File: src/rtl/lcd_text_driver.sv
// HD44780 16x2 text driver: power-up init, then continuous refresh of a
// 32-char buffer read through the index/char_in port of the mode blocks.
module lcd_text_driver #(
    parameter int unsigned PWRUP_CYC    = 750000,
    parameter int unsigned E_HIGH_CYC   = 25,
    parameter int unsigned CMD_WAIT_CYC = 2500,
    parameter int unsigned CLR_WAIT_CYC = 100000,
    parameter int unsigned FETCH_LAT    = 2
) (
    input  logic       clk,
    input  logic       rst,
    input  logic [7:0] char_in,
    output logic [4:0] index,
    output logic       lcd_rs,
    output logic       lcd_rw,
    output logic       lcd_e,
    output logic [7:0] lcd_data,
    output logic       init_done,
    output logic       frame_done
);

    typedef enum logic [2:0] {PWR_WAIT, SETUP, PULSE, HOLD, FETCH} state_t;
    typedef enum logic [1:0] {K_INIT, K_ADDR, K_CHAR} kind_t;

    localparam logic [19:0] PWRUP_LAST = 20'(PWRUP_CYC - 1);
    localparam logic [19:0] E_LAST     = 20'(E_HIGH_CYC - 1);
    localparam logic [19:0] CMD_LAST   = 20'(CMD_WAIT_CYC - 1);
    localparam logic [19:0] CLR_LAST   = 20'(CLR_WAIT_CYC - 1);
    localparam logic [19:0] FETCH_LAST = 20'(FETCH_LAT - 1);

    state_t      state_q, state_d;
    kind_t       kind_q, kind_d;
    logic [1:0]  step_q, step_d;
    logic [19:0] cnt_q, cnt_d;
    logic [4:0]  index_q, index_d;
    logic [7:0]  data_q, data_d;
    logic        rs_q, rs_d;
    logic        init_done_q, init_done_d;
    logic        frame_done_q, frame_done_d;
    logic [19:0] hold_last;

    function automatic logic [7:0] init_cmd(input logic [1:0] s);
        case (s)
            2'd0:    return 8'h38;
            2'd1:    return 8'h0C;
            2'd2:    return 8'h06;
            default: return 8'h01;
        endcase
    endfunction

    always_ff @(posedge clk or negedge rst) begin
        if (!rst) begin
            state_q      <= PWR_WAIT;
            kind_q       <= K_INIT;
            step_q       <= '0;
            cnt_q        <= '0;
            index_q      <= '0;
            data_q       <= '0;
            rs_q         <= 1'b0;
            init_done_q  <= 1'b0;
            frame_done_q <= 1'b0;
        end else begin
            state_q      <= state_d;
            kind_q       <= kind_d;
            step_q       <= step_d;
            cnt_q        <= cnt_d;
            index_q      <= index_d;
            data_q       <= data_d;
            rs_q         <= rs_d;
            init_done_q  <= init_done_d;
            frame_done_q <= frame_done_d;
        end
    end

    // Only the clear command needs the long settle time.
    assign hold_last = (!rs_q && data_q == 8'h01) ? CLR_LAST : CMD_LAST;

    always_comb begin
        state_d      = state_q;
        kind_d       = kind_q;
        step_d       = step_q;
        cnt_d        = cnt_q + 20'd1;
        index_d      = index_q;
        data_d       = data_q;
        rs_d         = rs_q;
        init_done_d  = init_done_q;
        frame_done_d = 1'b0;
        case (state_q)
            PWR_WAIT: begin
                if (cnt_q == PWRUP_LAST) begin
                    state_d = SETUP;
                    cnt_d   = '0;
                    kind_d  = K_INIT;
                    step_d  = '0;
                    data_d  = init_cmd(2'd0);
                    rs_d    = 1'b0;
                end
            end
            SETUP: begin
                state_d = PULSE;
                cnt_d   = '0;
            end
            PULSE: begin
                if (cnt_q == E_LAST) begin
                    state_d = HOLD;
                    cnt_d   = '0;
                end
            end
            HOLD: begin
                if (cnt_q == hold_last) begin
                    cnt_d = '0;
                    case (kind_q)
                        K_INIT: begin
                            state_d = SETUP;
                            rs_d    = 1'b0;
                            if (step_q == 2'd3) begin
                                init_done_d = 1'b1;
                                kind_d      = K_ADDR;
                                data_d      = (index_q == 5'd0) ? 8'h80 : 8'hC0;
                            end else begin
                                step_d = step_q + 2'd1;
                                data_d = init_cmd(step_q + 2'd1);
                            end
                        end
                        K_ADDR: begin
                            state_d = FETCH;
                            kind_d  = K_CHAR;
                        end
                        default: begin
                            // Line ends re-address the cursor; others stream on.
                            if (index_q == 5'd15 || index_q == 5'd31) begin
                                state_d = SETUP;
                                kind_d  = K_ADDR;
                                rs_d    = 1'b0;
                                if (index_q == 5'd15) begin
                                    index_d = 5'd16;
                                    data_d  = 8'hC0;
                                end else begin
                                    index_d      = 5'd0;
                                    data_d       = 8'h80;
                                    frame_done_d = 1'b1;
                                end
                            end else begin
                                state_d = FETCH;
                                index_d = index_q + 5'd1;
                            end
                        end
                    endcase
                end
            end
            FETCH: begin
                if (cnt_q == FETCH_LAST) begin
                    state_d = SETUP;
                    cnt_d   = '0;
                    data_d  = char_in;
                    rs_d    = 1'b1;
                end
            end
            default: begin
                state_d = PWR_WAIT;
                cnt_d   = '0;
            end
        endcase
    end

    always_comb begin
        index      = index_q;
        lcd_rs     = rs_q;
        lcd_rw     = 1'b0;
        lcd_e      = (state_q == PULSE);
        lcd_data   = data_q;
        init_done  = init_done_q;
        frame_done = frame_done_q;
    end

endmodule

File: config.mk
export PLATFORM = ihp-sg13g2
export DESIGN_NAME = lcd_text_driver
export DESIGN_NICKNAME = d
export VERILOG_FILES = /design/src/rtl/lcd_text_driver.sv
export SDC_FILE = /design/constraint.sdc
export NUM_CORES = 1
export LEC_CHECK = 0
export ABC_AREA = 1
export BUFFER_PORTS_ARGS = -buffer_cell sg13g2_buf_1
export CELL_PAD_IN_SITES_DETAIL_PLACEMENT = 1
export CELL_PAD_IN_SITES_GLOBAL_PLACEMENT = 2
export CORE_AREA = 25 25 130 133
export CTS_BUF_LIST = sg13g2_buf_4
export DETAILED_ROUTE_END_ITERATION = 8
export DIE_AREA = 0 0 155 158
export PLACE_DENSITY = 0.95
export SYNTH_ARGS = -nofsm -noshare
export SYNTH_HDL_FRONTEND = slang
export SYNTH_SLANG_ARGS = --single-unit
File: constraint.sdc
create_clock -name clk -period 2.31 [get_ports clk]
set_clock_uncertainty 0.15 [all_clocks]
set_input_delay 0.1155 -clock clk [delete_from_list [all_inputs] [get_ports clk]]
set_output_delay 0.1155 -clock clk [all_outputs]
set_load 0.01 [all_outputs]
# Yosys cells after proc, flatten, opt, wreduce, memory -nomap -nowiden
# Index checks and enable logic that the tools add are counted.
totals:
  ff_bits: 43
  in_bits: 10
  wordCells: 100
op_classes:
  n_addsub: 3
  n_eq_ne: 25
  mux: 46
  n_bitwise: 1
  reduce_logical: 16
ops:
  columns: ["cell", "count"]
  rows:
  - ["$mux W20", 4]
  - ["$pmux W20 S4", 1]
  - ["$mux W8", 5]
  - ["$pmux W8 S3", 1]
  - ["$add A20 B1 Y20 const B", 1]
  - ["$eq A20 B1 Y1 const B", 1]
  - ["$eq A20 B17 Y1", 1]
  - ["$eq A20 B20 Y1 const B", 1]
  - ["$eq A20 B5 Y1 const B", 1]
  - ["$pmux W6 S3", 1]
  - ["$mux W17", 1]
  - ["$pmux W8 S2", 1]
  - ["$mux W3", 5]
  - ["$pmux W3 S5", 1]
  - ["$mux W2", 7]
  - ["$mux W7", 2]
  - ["$ne A2 B2 Y1 const B", 6]
  - ["$pmux W2 S2", 3]
  - ["$mux W5", 2]
  - ["$reduce_and A5 Y1", 2]
  - ["$mux W1", 9]
  - ["$eq A8 B1 Y1 const B", 1]
  - ["$reduce_and A4 Y1", 2]
  - ["$eq A3 B2 Y1 const B", 2]
  - ["other kinds (26)", 30]

# Depth between registers and ports, before layout
# Gate-level depths: netlist of run 1.
depth:
  depth_word: 7
  ltp_mapped: 13

# Least setup slack after synthesis of run 1
# Ideal clock, no wire load.
synth_timing:
  path_kind: "register to register"
  startpoint: "reg cnt_q[2]"
  endpoint: "reg cnt_q[19]"
  setup_ns: 0.119
  arrival_time_ns: 1.143
  required_ns: 2.041
  setup_slack_ns: 0.898
  path_stages_with_launch: 10
  synth_period_minus_slack_ns: 1.412
  path_cell_list: "dfrbpq_1 > nand3_1 > nor2_2 > nand3_1 > nor3_2 > nand3_1 > nor3_2 > nand2_2 > nand2b_2 > nor2b_2"
synth_between:
  elab_chain_cells: 3
  elab_cells_between_ends: 10
  classes_between: "add/sub: 1; eq/ne: 4; mux: 5"
synth_rtl:
  columns: ["item", "line", "rtl"]
  rows:
  - ["start, declared", "34", "logic [19:0] cnt_q, cnt_d;"]
  - ["start signal, assigned", "66", "cnt_q <= cnt_d;"]
  - ["$add A20 B1 Y20, or another cell as far along", "82", "cnt_d = cnt_q + 20'd1;"]
  - ["$mux W20, on equally long branches", null, null]
  - ["$pmux W20 S4 *", "88", "case (state_q)"]
  - ["net cnt_d[19]", "34", null]
# The timed path passes the listed nets; every way through them passes the cells marked *.
# A chain may end at the register's enable or synchronous reset.

# Worst setup path in the final report of run 1
layout_timing:
  startpoint: "reg cnt_q[0]"
  endpoint: "reg data_q[6] (netlist: lcd_data[6])"
layout_between:
  elab_chain_cells: 3
  elab_cells_between_ends: 7
  classes_between: "eq/ne: 6; reduce/logical: 1"
layout_rtl:
  columns: ["item", "line", "rtl"]
  rows:
  - ["$eq A20 B1 Y1, or another cell as far along", "152", "if (cnt_q == FETCH_LAST) begin"]
  - ["$ne A2 B2 Y1 (no line)", null, null]
  - ["$reduce_and A6 Y1 (no line) *", null, null]
  - ["end signal, assigned", "68", "data_q <= data_d;"]
  - ["end, declared", "36", "logic [7:0] data_q, data_d;"]
# Every way passes the cells marked *; elsewhere a longest branch is shown, timed or not.

==> impl_metrics.ini, run 1 <==
[setup_path]
crit_arrival_ns = 1.73
buf_inv_on_cp = 2
timing.critical_path.max_delay_family = simple AND/OR/NAND/NOR gates
crit_path_end = lcd_data[6]
worstReg2RegStart = cnt_q[0]
crit_cells = 11
r2r_worst_path_depth = 11
reg2reg_setup_slack_ns = 0.54
worstPathMaxFanout = 8
worstPathCellList = nand2_1 > inv_1 > nand2_1 > nor3_1 > nand3_1 > nand2_2 > nand2_2 > nor2_2 > buf_1 > nor2_1 > a21oi_1
worstSetupStartpoint = cnt_q[0]
criticalPathCategory = reg -> reg
critical_path.endpoint_type = flop
cp_slowest_stage_delay_ns = 0.23
cpMaxStageDelayCell = dfrbpq_1
worst_ep_required_time_ns = 2.27
crit_path_start_kind = flop
regToRegEndpoint = lcd_data[6]

[power_and_ir_drop]
power.switching_fraction_pct = 14.5
internal_power_mw = 1.13
power.ir.vdd_worst_uv = 1840
clock_power_share_pct = 24.9
power_density_mw_per_mm2 = 273
power.leakage_nw = 364
combinational_fraction_of_design_power_pct = 1.6
net_load_switching_power_mw = 0.192
seq_power_share_pct = 73.6

[timing]
period_minus_slack_ns = 1.77
worstMarginPinSlew_ns = 0.355
unrepaired_setup_endpoints_after_global_routing = false
max_frequency_ghz = 0.566
pins_over_their_fanout_limit = 0
totalNegativeSetupSlack_ns = 0
layout_worst_path_cycle_share_pct = 76.5
timing_max_transition_violations_final = 0
setup_viol = 0
finalHoldViolations = 0
relative_slew_slack_pct = 85.8

[drt]
first_pass_iters = 4
count_of_antenna_violating_nets_left_after_detailed_routing = 0
drt_drc_violations_left = 0
detail_route.iter0.violations = 100
metal4_length_um = 149
route.layer.metal2.wl_um = 5310
finalWirelength_um = 9390
dr_total_vias = 2243
wire_per_inst_um = 25.2
drt-vias-per-instance = 6.03
metal3_wirelength_um = 3930

[clocking]
ctsLongestPathBuffers = 2
numClockSinks = 43
cts_setup_buffers = 0
cts.repair.resized = 0
cts_hold_buffers = 5
cts_inserted_buffers = 9
htree_num_levels = 3
clock_latency_ns = 0.24
clk_pin_slew_ns = 0.05
root_buffer = buf_4
tritoncts = built

[die]
design.core.area_mm2 = 0.0110
well_tap_count = 0
chipHeight_um = 158
initial_core_utilization_pct = 39.9
fp.dieArea_mm2 = 0.0245
chipWidth_um = 155
design.portCount = 28
std_cell_rows = 28

[layout]
layout.nets = 379
ant_diodes = 0
finalInstanceArea_mm2 = 0.00485
area.growth.synth_to_final_pct = 10.3
post_route_cells_drive_above_1_share_pct = 6.18

[place]
placedInstanceArea_mm2 = 0.00461
gp_congestion = 0.465
hpwl_um = 7490
io_buffer_count = 26

[synth]
synth_area_leaders = dfrbpq_1 (48%), nor2_1 (9.4%), nand2_1 (7.8%), inv_1 (5.8%), nor3_1 (5.8%)
synth_nets = 331
post_synthesis_instance_total = 321
synth-warning-count = 1
synthDistinctLibCells = 30
register_area_share_after_synthesis_pct = 47.9
synthDominantAreaCellType = dfrbpq_1
syn_area_mm2 = 0.00440
synth.avg_cell_area_um2 = 13.7
ys_ff_latch = 43
synth_largest_type_area_fraction_pct = 47.9

[grt]
grt_antenna_before_repair = 0
groute.usage.overall_pct = 5.47
globalRouteOverflowTotal = 0
largest_net_degree_at_the_start_of_global_routing = 9
number_of_global_route_vias_before_repair = 2443
wire_length_of_the_first_global_routing_pass_um = 15100

[status]
run_status = finished clean

[flow_run]
max_cap_viol = 0

[hold_path]
hold_path_class = in -> reg
[final cells by class]
cell class,instances,area [um2]
inverter,48,263
timing repair buffer,40,336
clock buffer,9,131
tie,1,7.26
sequential,43,2110
clock inverter,5,27.2
multi-input combinational,226,1980
fill,816,6170
[metrics by stage]
stage          util, %  setup slack (ns)  hold WS (ns)  std cells  total power [mW]
6_report          44.0             0.543        0.0117        372              1.33
5_1_grt           44.0             0.372       0.00601        372              1.37
4_1_cts           44.0             0.553       0.00299        372              1.34
3_5_place_dp      41.8             0.599         0.125        353              1.00
3_3_place_gp      41.8             0.647         0.122        353              1.00
2_1_floorplan        -             0.898        0.0625        321             0.990
[cells by family after synthesis]
| family | share of synthesized area (%) |
|---|---|
| buffers and inverters | 6.89 |
| AND/OR/NAND/NOR | 35.7 |
| AO/OA/AOI/OAI | 7.71 |
| XOR/XNOR | 1.65 |
| flip-flops | 47.9 |
| other | 0.165 |
[flip-flops by register name (all words and copies together) (netlist names)]
| register | cells |
|---|---|
| step_q | 2 |
| init_done | 1 |
| index | 5 |
| cnt_q | 20 |
| state_q | 3 |
| lcd_data | 8 |
| frame_done | 1 |
| kind_q | 2 |
| lcd_rs | 1 |
[worst min-delay path, stage by stage]
cell	delay [ns]
buf_1	0.05
nand2_1	0.04
o21ai_1	0.06
nand2_1	0.05
o21ai_1	0.04
[layer usage]
layer	share of wire [%]	global-route usage [%]
Metal3	42	8.22
Metal5	0	0
Metal2	57	14.4
Metal4	1.6	0
[power groups by stage]
| stage | clock, mW | combinational (mW) | sequential, mW |
|---|---|---|---|
| global route | 0.375 | 0.0232 | 0.974 |
| finish | 0.330 | 0.0209 | 0.976 |
| floorplan | 0 | 0.000843 | 0.990 |
| detailed placement | 0 | 0.0161 | 0.989 |
| CTS | 0.341 | 0.0212 | 0.975 |
| global placement | 0 | 0.0160 | 0.989 |
[worst min path at each step]
stage	start	endpoint	slack, ns	depth (start not counted)
6_report	char_in[1]	lcd_data[1]	0.01	5
5_1_grt	char_in[1]	lcd_data[1]	0.006	5
4_1_cts	char_in[0]	lcd_data[0]	0.003	5
3_5_place_dp	init_done	init_done	0.13	1
3_3_place_gp	init_done	init_done	0.12	1
2_1_floorplan	rst	cnt_q[0]	0.06	0
[layout by cell type (no fill, tap or decap), drive strengths merged, types with 2 or more instances in the layout]
cell type,instances
o21ai,14
dlygate4sd3,5
nand4,11
a21oi,15
nor2b,6
nor2,61
nand2b,7
nor3,30
inv,53
dfrbpq,43
nand2,51
a22oi,4
nand3,16
nand3b,2
xnor2,4
buf,44
[cell usage after synthesis]
library cell	instances
a21o_1	1
a21oi_1	14
a21oi_2	1
a221oi_1	1
a22oi_1	4
and3_1	1
buf_1	1
buf_2	1
buf_8	1
dfrbpq_1	43
inv_1	47
inv_2	1
nand2_1	47
nand2_2	4
nand2b_1	6
nand2b_2	1
nand3_1	16
nand3b_1	2
nand4_1	11
nor2_1	57
nor2_2	4
nor2b_1	5
nor2b_2	1
nor3_1	28
nor3_2	2
nor4_1	1
o21ai_1	14
tielo	1
xnor2_1	4
xor2_1	1
(Power assumes the default switching activity.)
==> run 2: changes to the inputs <==
- ABC_AREA: 1 -> 0
- CORE_AREA: 25 25 130 133 -> 25 25 132 135
- DIE_AREA: 0 0 155 158 -> 0 0 157 160
- PLACE_DENSITY: 0.95 -> 0.93
- clock period: 2.31 -> 1.8 ns (I/O delays scaled with it)
==> run 2 against run 1 <==
Compared with the run above: non-clock buffer count grew 26; first-iteration DRC count shrank 13%; worst setup slack lost 0.44 ns; die area grew 2.6%; worst hold slack gained 0.018 ns; register-to-register slack lost 0.44 ns; combinational power grew 53%; fmax grew 4.0%; utilization grew 1.2 points; design area grew 5.0%; area after synthesis grew 0.91%; largest cell class is now multi-input gates.
==> impl_metrics.ini, run 2 <==
[drt]
first_pass_iters = 4
detail_route.iter0.violations = 87
dr_total_vias = 2212
count_of_antenna_violating_nets_left_after_detailed_routing = 0
metal4_length_um = 63
route.layer.metal2.wl_um = 5460
finalWirelength_um = 9850
drt_drc_violations_left = 0
wire_per_inst_um = 28.1
metal3_wirelength_um = 4320
drt-vias-per-instance = 6.32

[setup_path]
worstPathMaxFanout = 7
regToRegEndpoint = lcd_data[0]
crit_path_end = lcd_data[0]
critical_path.endpoint_type = flop
r2r_worst_path_depth = 7
criticalPathCategory = reg -> reg
reg2reg_setup_slack_ns = 0.10
worst_ep_required_time_ns = 1.78
crit_path_start_kind = flop
crit_arrival_ns = 1.68
worstReg2RegStart = lcd_data[6]
worstSetupStartpoint = lcd_data[6]

[synth]
synth-warning-count = 1
synth_largest_type_area_fraction_pct = 47.5
post-synth-top-count-cell = dfrbpq_1
post_synthesis_instance_total = 279
ys_ff_latch = 43
synth.avg_cell_area_um2 = 15.9
syn_area_mm2 = 0.00444
synthDominantAreaCellType = dfrbpq_1
synthFlopType = dfrbpq_1
synth_area_leaders = dfrbpq_1 (47%), nor2_1 (4.7%), xnor2_1 (4.6%), nor3_1 (4.1%), nand2_1 (3.8%)
register_area_share_after_synthesis_pct = 47.5
ys_top_cells_by_count = dfrbpq_1 (43), nor2_1 (29), nand2_1 (23), nor3_1 (20), inv_1 (17)
synth_nets = 289
synthDistinctLibCells = 30

[grt]
wire_length_of_the_first_global_routing_pass_um = 15400
grt_antenna_before_repair = 0
globalRouteOverflowTotal = 0
groute.usage.overall_pct = 5.51
largest_net_degree_at_the_start_of_global_routing = 9
number_of_global_route_vias_before_repair = 2367

[clocking]
numClockSinks = 43
clk_pin_slew_ns = 0.05
tritoncts = built
clock_latency_ns = 0.24
root_buffer = buf_4
cts_inserted_buffers = 9
ctsLongestPathBuffers = 2
htree_num_levels = 3

[layout]
post_route_cells_drive_above_1_share_pct = 4.29
layout_common_cells = buf_1 (57), dfrbpq_1 (43), nor2_1 (29)
finalInstanceArea_mm2 = 0.00509
ant_diodes = 0
fillCellCount = 827
largest_register = cnt_q
layout.nets = 357
area.growth.synth_to_final_pct = 14.8
largest_register_ffs = 20
mostFrequentLayoutCell = buf_1

[timing]
totalNegativeSetupSlack_ns = 0
timing_max_transition_violations_final = 0
relative_slew_slack_pct = 85.7
setup_viol = 0
post-route-worst-setup-slack_ns = 0.101
finalHoldViolations = 0
period_minus_slack_ns = 1.70
max_frequency_ghz = 0.589
pins_over_their_fanout_limit = 0
unrepaired_setup_endpoints_after_global_routing = false
worstMarginPinSlew_ns = 0.357
layout_worst_path_cycle_share_pct = 94.4

[power_and_ir_drop]
combinational_fraction_of_design_power_pct = 1.9
clock_power_share_pct = 24.6
power.ir.vdd_worst_uv = 4030
power.leakage_nw = 369
power_density_mw_per_mm2 = 338
internal_power_mw = 1.48
seq_power_share_pct = 73.6
net_load_switching_power_mw = 0.248
power.switching_fraction_pct = 14.4

[place]
pre_cts_slack_ns = 0.00110
gp_congestion = 0.500
io_buffer_count = 26
placedInstanceArea_mm2 = 0.00478
hpwl_um = 7600

[die]
chipWidth_um = 157
design.portCount = 28
design.core.area_mm2 = 0.0113
fp.dieArea_mm2 = 0.0251
well_tap_count = 0
initial_core_utilization_pct = 39.4
chipHeight_um = 160
std_cell_rows = 28

[flow_run]
max_cap_viol = 0

[hold_path]
hold_path_class = in -> reg

[status]
run_status = finished clean
[run 2: cell types whose count changed after synthesis, sizes merged, moves of 6 or more]
cell	before	now
nand2	51	23
inv	48	17
nor3	30	20
a21o	1	10
nor4	1	8
xor2	1	9
buf	3	9
nor2	61	29
xnor2	4	14
[run 2: power groups by stage]
stage	sequential [mW]	combinational (mW)	clock, mW
after floorplan	1.29	0.00177	0
after global placement	1.29	0.0216	0
after detailed placement	1.29	0.0229	0
after CTS	1.27	0.0322	0.434
after global routing	1.27	0.0350	0.474
final	1.27	0.0319	0.424
[run 2: how the worst min path moves through the flow]
stage	slack [ns]	to	cells past startpoint	startpoint
5_1_grt	0.03	lcd_data[7]	4	char_in[7]
4_1_cts	0.02	lcd_data[7]	4	char_in[7]
2_1_floorplan	0.04	cnt_q[0]	0	rst
6_report	0.03	lcd_data[7]	4	char_in[7]
3_5_place_dp	0.13	init_done	2	init_done
3_3_place_gp	0.13	init_done	2	init_done
[run 2: final cells by class]
| cell class | instances | area [um2] | area share [%] |
|---|---|---|---|
| tie | 1 | 7.26 | 0.142 |
| clock buffer | 9 | 131 | 2.56 |
| sequential | 43 | 2110 | 41.3 |
| timing repair buffer | 66 | 552 | 10.8 |
| clock inverter | 5 | 27.2 | 0.534 |
| multi-input combinational | 209 | 2180 | 42.8 |
| inverter | 17 | 92.5 | 1.82 |
[run 2: cell families after synthesis]
family | Yosys count | share of synthesized area (%)
buffers and inverters | 26 | 3.80
and+or+nand+nor | 134 | 28.0
other | 1 | 0.164
AOI/OAI and AO/OA | 47 | 11.0
xor gates and xnor gates | 23 | 7.52
DFF | 43 | 47.5
muxes | 5 | 2.04
[run 2: repair_timing]
action                     4_1_cts  5_1_grt
setup buffers                    0        1
hold buffers                     7        0
pin swaps                        0        1
gates resized for setup          1        4
hold endpoints to repair         8        0
setup endpoints to repair        5       15
[run 2: critical path, stage by stage, from the launching register on]
cell,delay (ns)
dfrbpq_1,0.21
nor4_2,0.14
nand4_1,0.14
or4_1,0.24
a21o_1,0.17
a221oi_1,0.19
buf_4,0.17
mux2_1,0.16
[run 2: per-layer routing]
metal | GRT usage, % | vias to the layer above | share of wire, %
Metal5 | 0 | - | 0
Metal4 | 0 | 0 | 0.64
Metal3 | 8.44 | 14 | 44
Metal2 | 14.1 | 1036 | 55
Metal1 | - | 1162 | -
[run 2: per-stage QoR]
| step | power [mW] | instances | hold WS [ns] | util [%] |
|---|---|---|---|---|
| 2_1_floorplan | 1.29 | 279 | 0.0370 | - |
| 3_3_place_gp | 1.31 | 328 | 0.130 | 42.4 |
| 3_5_place_dp | 1.31 | 328 | 0.125 | 42.4 |
| 4_1_cts | 1.73 | 349 | 0.0243 | 44.9 |
| 5_1_grt | 1.78 | 350 | 0.0348 | 45.2 |
| 6_report | 1.72 | 350 | 0.0302 | 45.2 |
==> run 3: changes to the inputs <==
- CORE_AREA: 25 25 132 135 -> 25 25 129 132
- CTS_BUF_LIST: sg13g2_buf_4 -> unset
- DIE_AREA: 0 0 157 160 -> 0 0 154 157
- PLACE_DENSITY: 0.93 -> 0.95
- clock period: 1.8 -> 2.18 ns (I/O delays scaled with it)
==> run 3 against run 2 <==
Compared with the run above: design area is 4.5% lower; clock power is 20% lower; sequential cell count stayed put; non-clock buffer count is 21 lower; utilization is 1.0 points higher; worst setup slack better by 0.22 ns; combinational power is 38% lower; register-to-register slack better by 0.22 ns; die area is 3.8% lower; sequential share of layout area is 2.0 points higher; critical endpoint is now index[4]; count of clock-buffer cells in the layout stayed put.
==> impl_metrics.ini, run 3 (same netlist as run 2, synthesis figures left out) <==
[status]
run_status = finished clean

[grt]
grt_antenna_before_repair = 0
largest_net_degree_at_the_start_of_global_routing = 9
wire_length_of_the_first_global_routing_pass_um = 15000
grt_use_metal4_pct = 0
grt_util_metal3_pct = 8.97
globalRouteOverflowTotal = 0
busiest_layer = Metal2
groute.usage.overall_pct = 5.45
number_of_global_route_vias_before_repair = 2387
global_route.usage.metal2_pct = 13.4

[layout]
largest_register_ffs = 20
finalInstanceArea_mm2 = 0.00486
area.growth.synth_to_final_pct = 9.61
layout.nets = 336
largest_register = cnt_q
layout_common_cells = dfrbpq_1 (43), buf_1 (43), nor2_1 (29)
ant_diodes = 0
post_route_cells_drive_above_1_share_pct = 3.04
layout.core_utilization_pct = 46.2

[place]
pre_cts_slack_ns = 0.344
placedInstanceArea_mm2 = 0.00467
hpwl_um = 7150
gp_congestion = 0.517
io_buffer_count = 26

[setup_path]
cp_slowest_stage_delay_ns = 0.26
critPathMostFrequentCell = buf_1
crit_arrival_ns = 1.81
buf_inv_on_cp = 2
worst_ep_required_time_ns = 2.12
regToRegEndpoint = index[4]
timing.critical_path.max_delay_family = simple AND/OR/NAND/NOR gates
cpMaxStageDelayCell = or4_1
crit_path_start_kind = flop
worstPathCellList = nor4_2 > nand4_1 > or4_1 > a21o_1 > buf_1 > buf_1 > nor3_1 > xnor2_1
reg2reg_setup_slack_ns = 0.32
worstReg2RegStart = lcd_data[6]
r2r_worst_path_depth = 8
criticalPathCategory = reg -> reg
critical_path.endpoint_type = flop
worstPathMaxFanout = 8

[power_and_ir_drop]
seq_power_share_pct = 74.4
power.leakage_nw = 339
power.switching_fraction_pct = 13.9
combinational_fraction_of_design_power_pct = 1.4
power.ir.vdd_worst_uv = 2410
clock_power_share_pct = 24.2
net_load_switching_power_mw = 0.195
power_density_mw_per_mm2 = 290
internal_power_mw = 1.21

[drt]
dr_total_vias = 2178
finalWirelength_um = 9290
wire_per_inst_um = 28.2
first_pass_iters = 4
count_of_antenna_violating_nets_left_after_detailed_routing = 0
detail_route.iter0.violations = 128
drt_drc_violations_left = 0
drt-vias-per-instance = 6.62

[clocking]
clock_latency_ns = 0.23
ctsLongestPathBuffers = 2
numClockSinks = 43
cts.repair.resized = 0
htree_num_levels = 3
root_buffer = buf_4
clk_pin_slew_ns = 0.05
cts_inserted_buffers = 9
tritoncts = built

[timing]
pins_over_their_fanout_limit = 0
setup_viol = 0
totalNegativeSetupSlack_ns = 0
worstMarginPinSlew_ns = 0.402
relative_slew_slack_pct = 84.0
timing_max_transition_violations_final = 0
post-route-worst-setup-slack_ns = 0.318
finalHoldViolations = 0
period_minus_slack_ns = 1.86
layout_worst_path_cycle_share_pct = 85.4
max_frequency_ghz = 0.537
unrepaired_setup_endpoints_after_global_routing = false

[die]
initial_core_utilization_pct = 42.1
chipWidth_um = 154
std_cell_rows = 27
fp.dieArea_mm2 = 0.0242
design.core.area_mm2 = 0.0105
design.portCount = 28
well_tap_count = 0
chipHeight_um = 157

[hold_path]
worst_hold_startpoint = char_in[1]
worstHoldPathCells = 4
endpoint_of_the_worst_hold_path = lcd_data[1]
hold_path_class = in -> reg

[flow_run]
max_cap_viol = 0
run 3: worst max-delay path by stage:
stage | start | to | slack (ns) | depth (start not counted)
after floorplan | lcd_data[6] | lcd_data[6] | 0.57 | 8
after global placement | lcd_data[6] | index[3] | 0.42 | 8
after detailed placement | lcd_data[6] | index[4] | 0.34 | 8
after CTS | lcd_data[6] | index[4] | 0.32 | 8
after global routing | cnt_q[7] | lcd_data[0] | 0.18 | 6
final | lcd_data[6] | index[4] | 0.32 | 8
run 3: tightest hold or removal path, cell delays in order:
cell	delay [ns]
buf_1	0.05
a22oi_1	0.06
inv_1	0.04
mux2_1	0.08
run 3: power by group through the flow:
stage	Combinational, mW	Sequential (mW)	Clock [mW]
6_report	0.0199	1.05	0.341
5_1_grt	0.0226	1.05	0.384
4_1_cts	0.0205	1.05	0.353
3_5_place_dp	0.0183	1.06	0
3_3_place_gp	0.0179	1.06	0
2_1_floorplan	0.00147	1.06	0
run 3: repair_timing:
item,in CTS,in global routing
endpoints found under the hold margin,2,0
hold buffers,2,0
setup buffers,0,0
setup endpoints to repair,0,0
run 3: per-layer routing:
layer   vias up  routed length, um
Metal5        -                 34
Metal4        4                129
Metal3       21               4300
Metal2     1035               4820
Metal1     1118                  -
run 3: cell type report:
cell class | count | area (um2)
clock buffers | 9 | 131
flip-flops and latches | 43 | 2110
fillers | 750 | 5670
repair buffers | 45 | 345
inverters | 17 | 92.5
clock inverters | 5 | 27.2
multi-input cells | 209 | 2160
tie cells | 1 | 7.26
run 3: metrics by stage:
stage | hold slack (ns) | instances | total power [mW]
floorplan | 0.0560 | 279 | 1.06
global placement | 0.127 | 313 | 1.08
detailed placement | 0.122 | 313 | 1.08
CTS | 0.00653 | 329 | 1.42
global route | 0.00561 | 329 | 1.45
finish | 0.0155 | 329 | 1.41
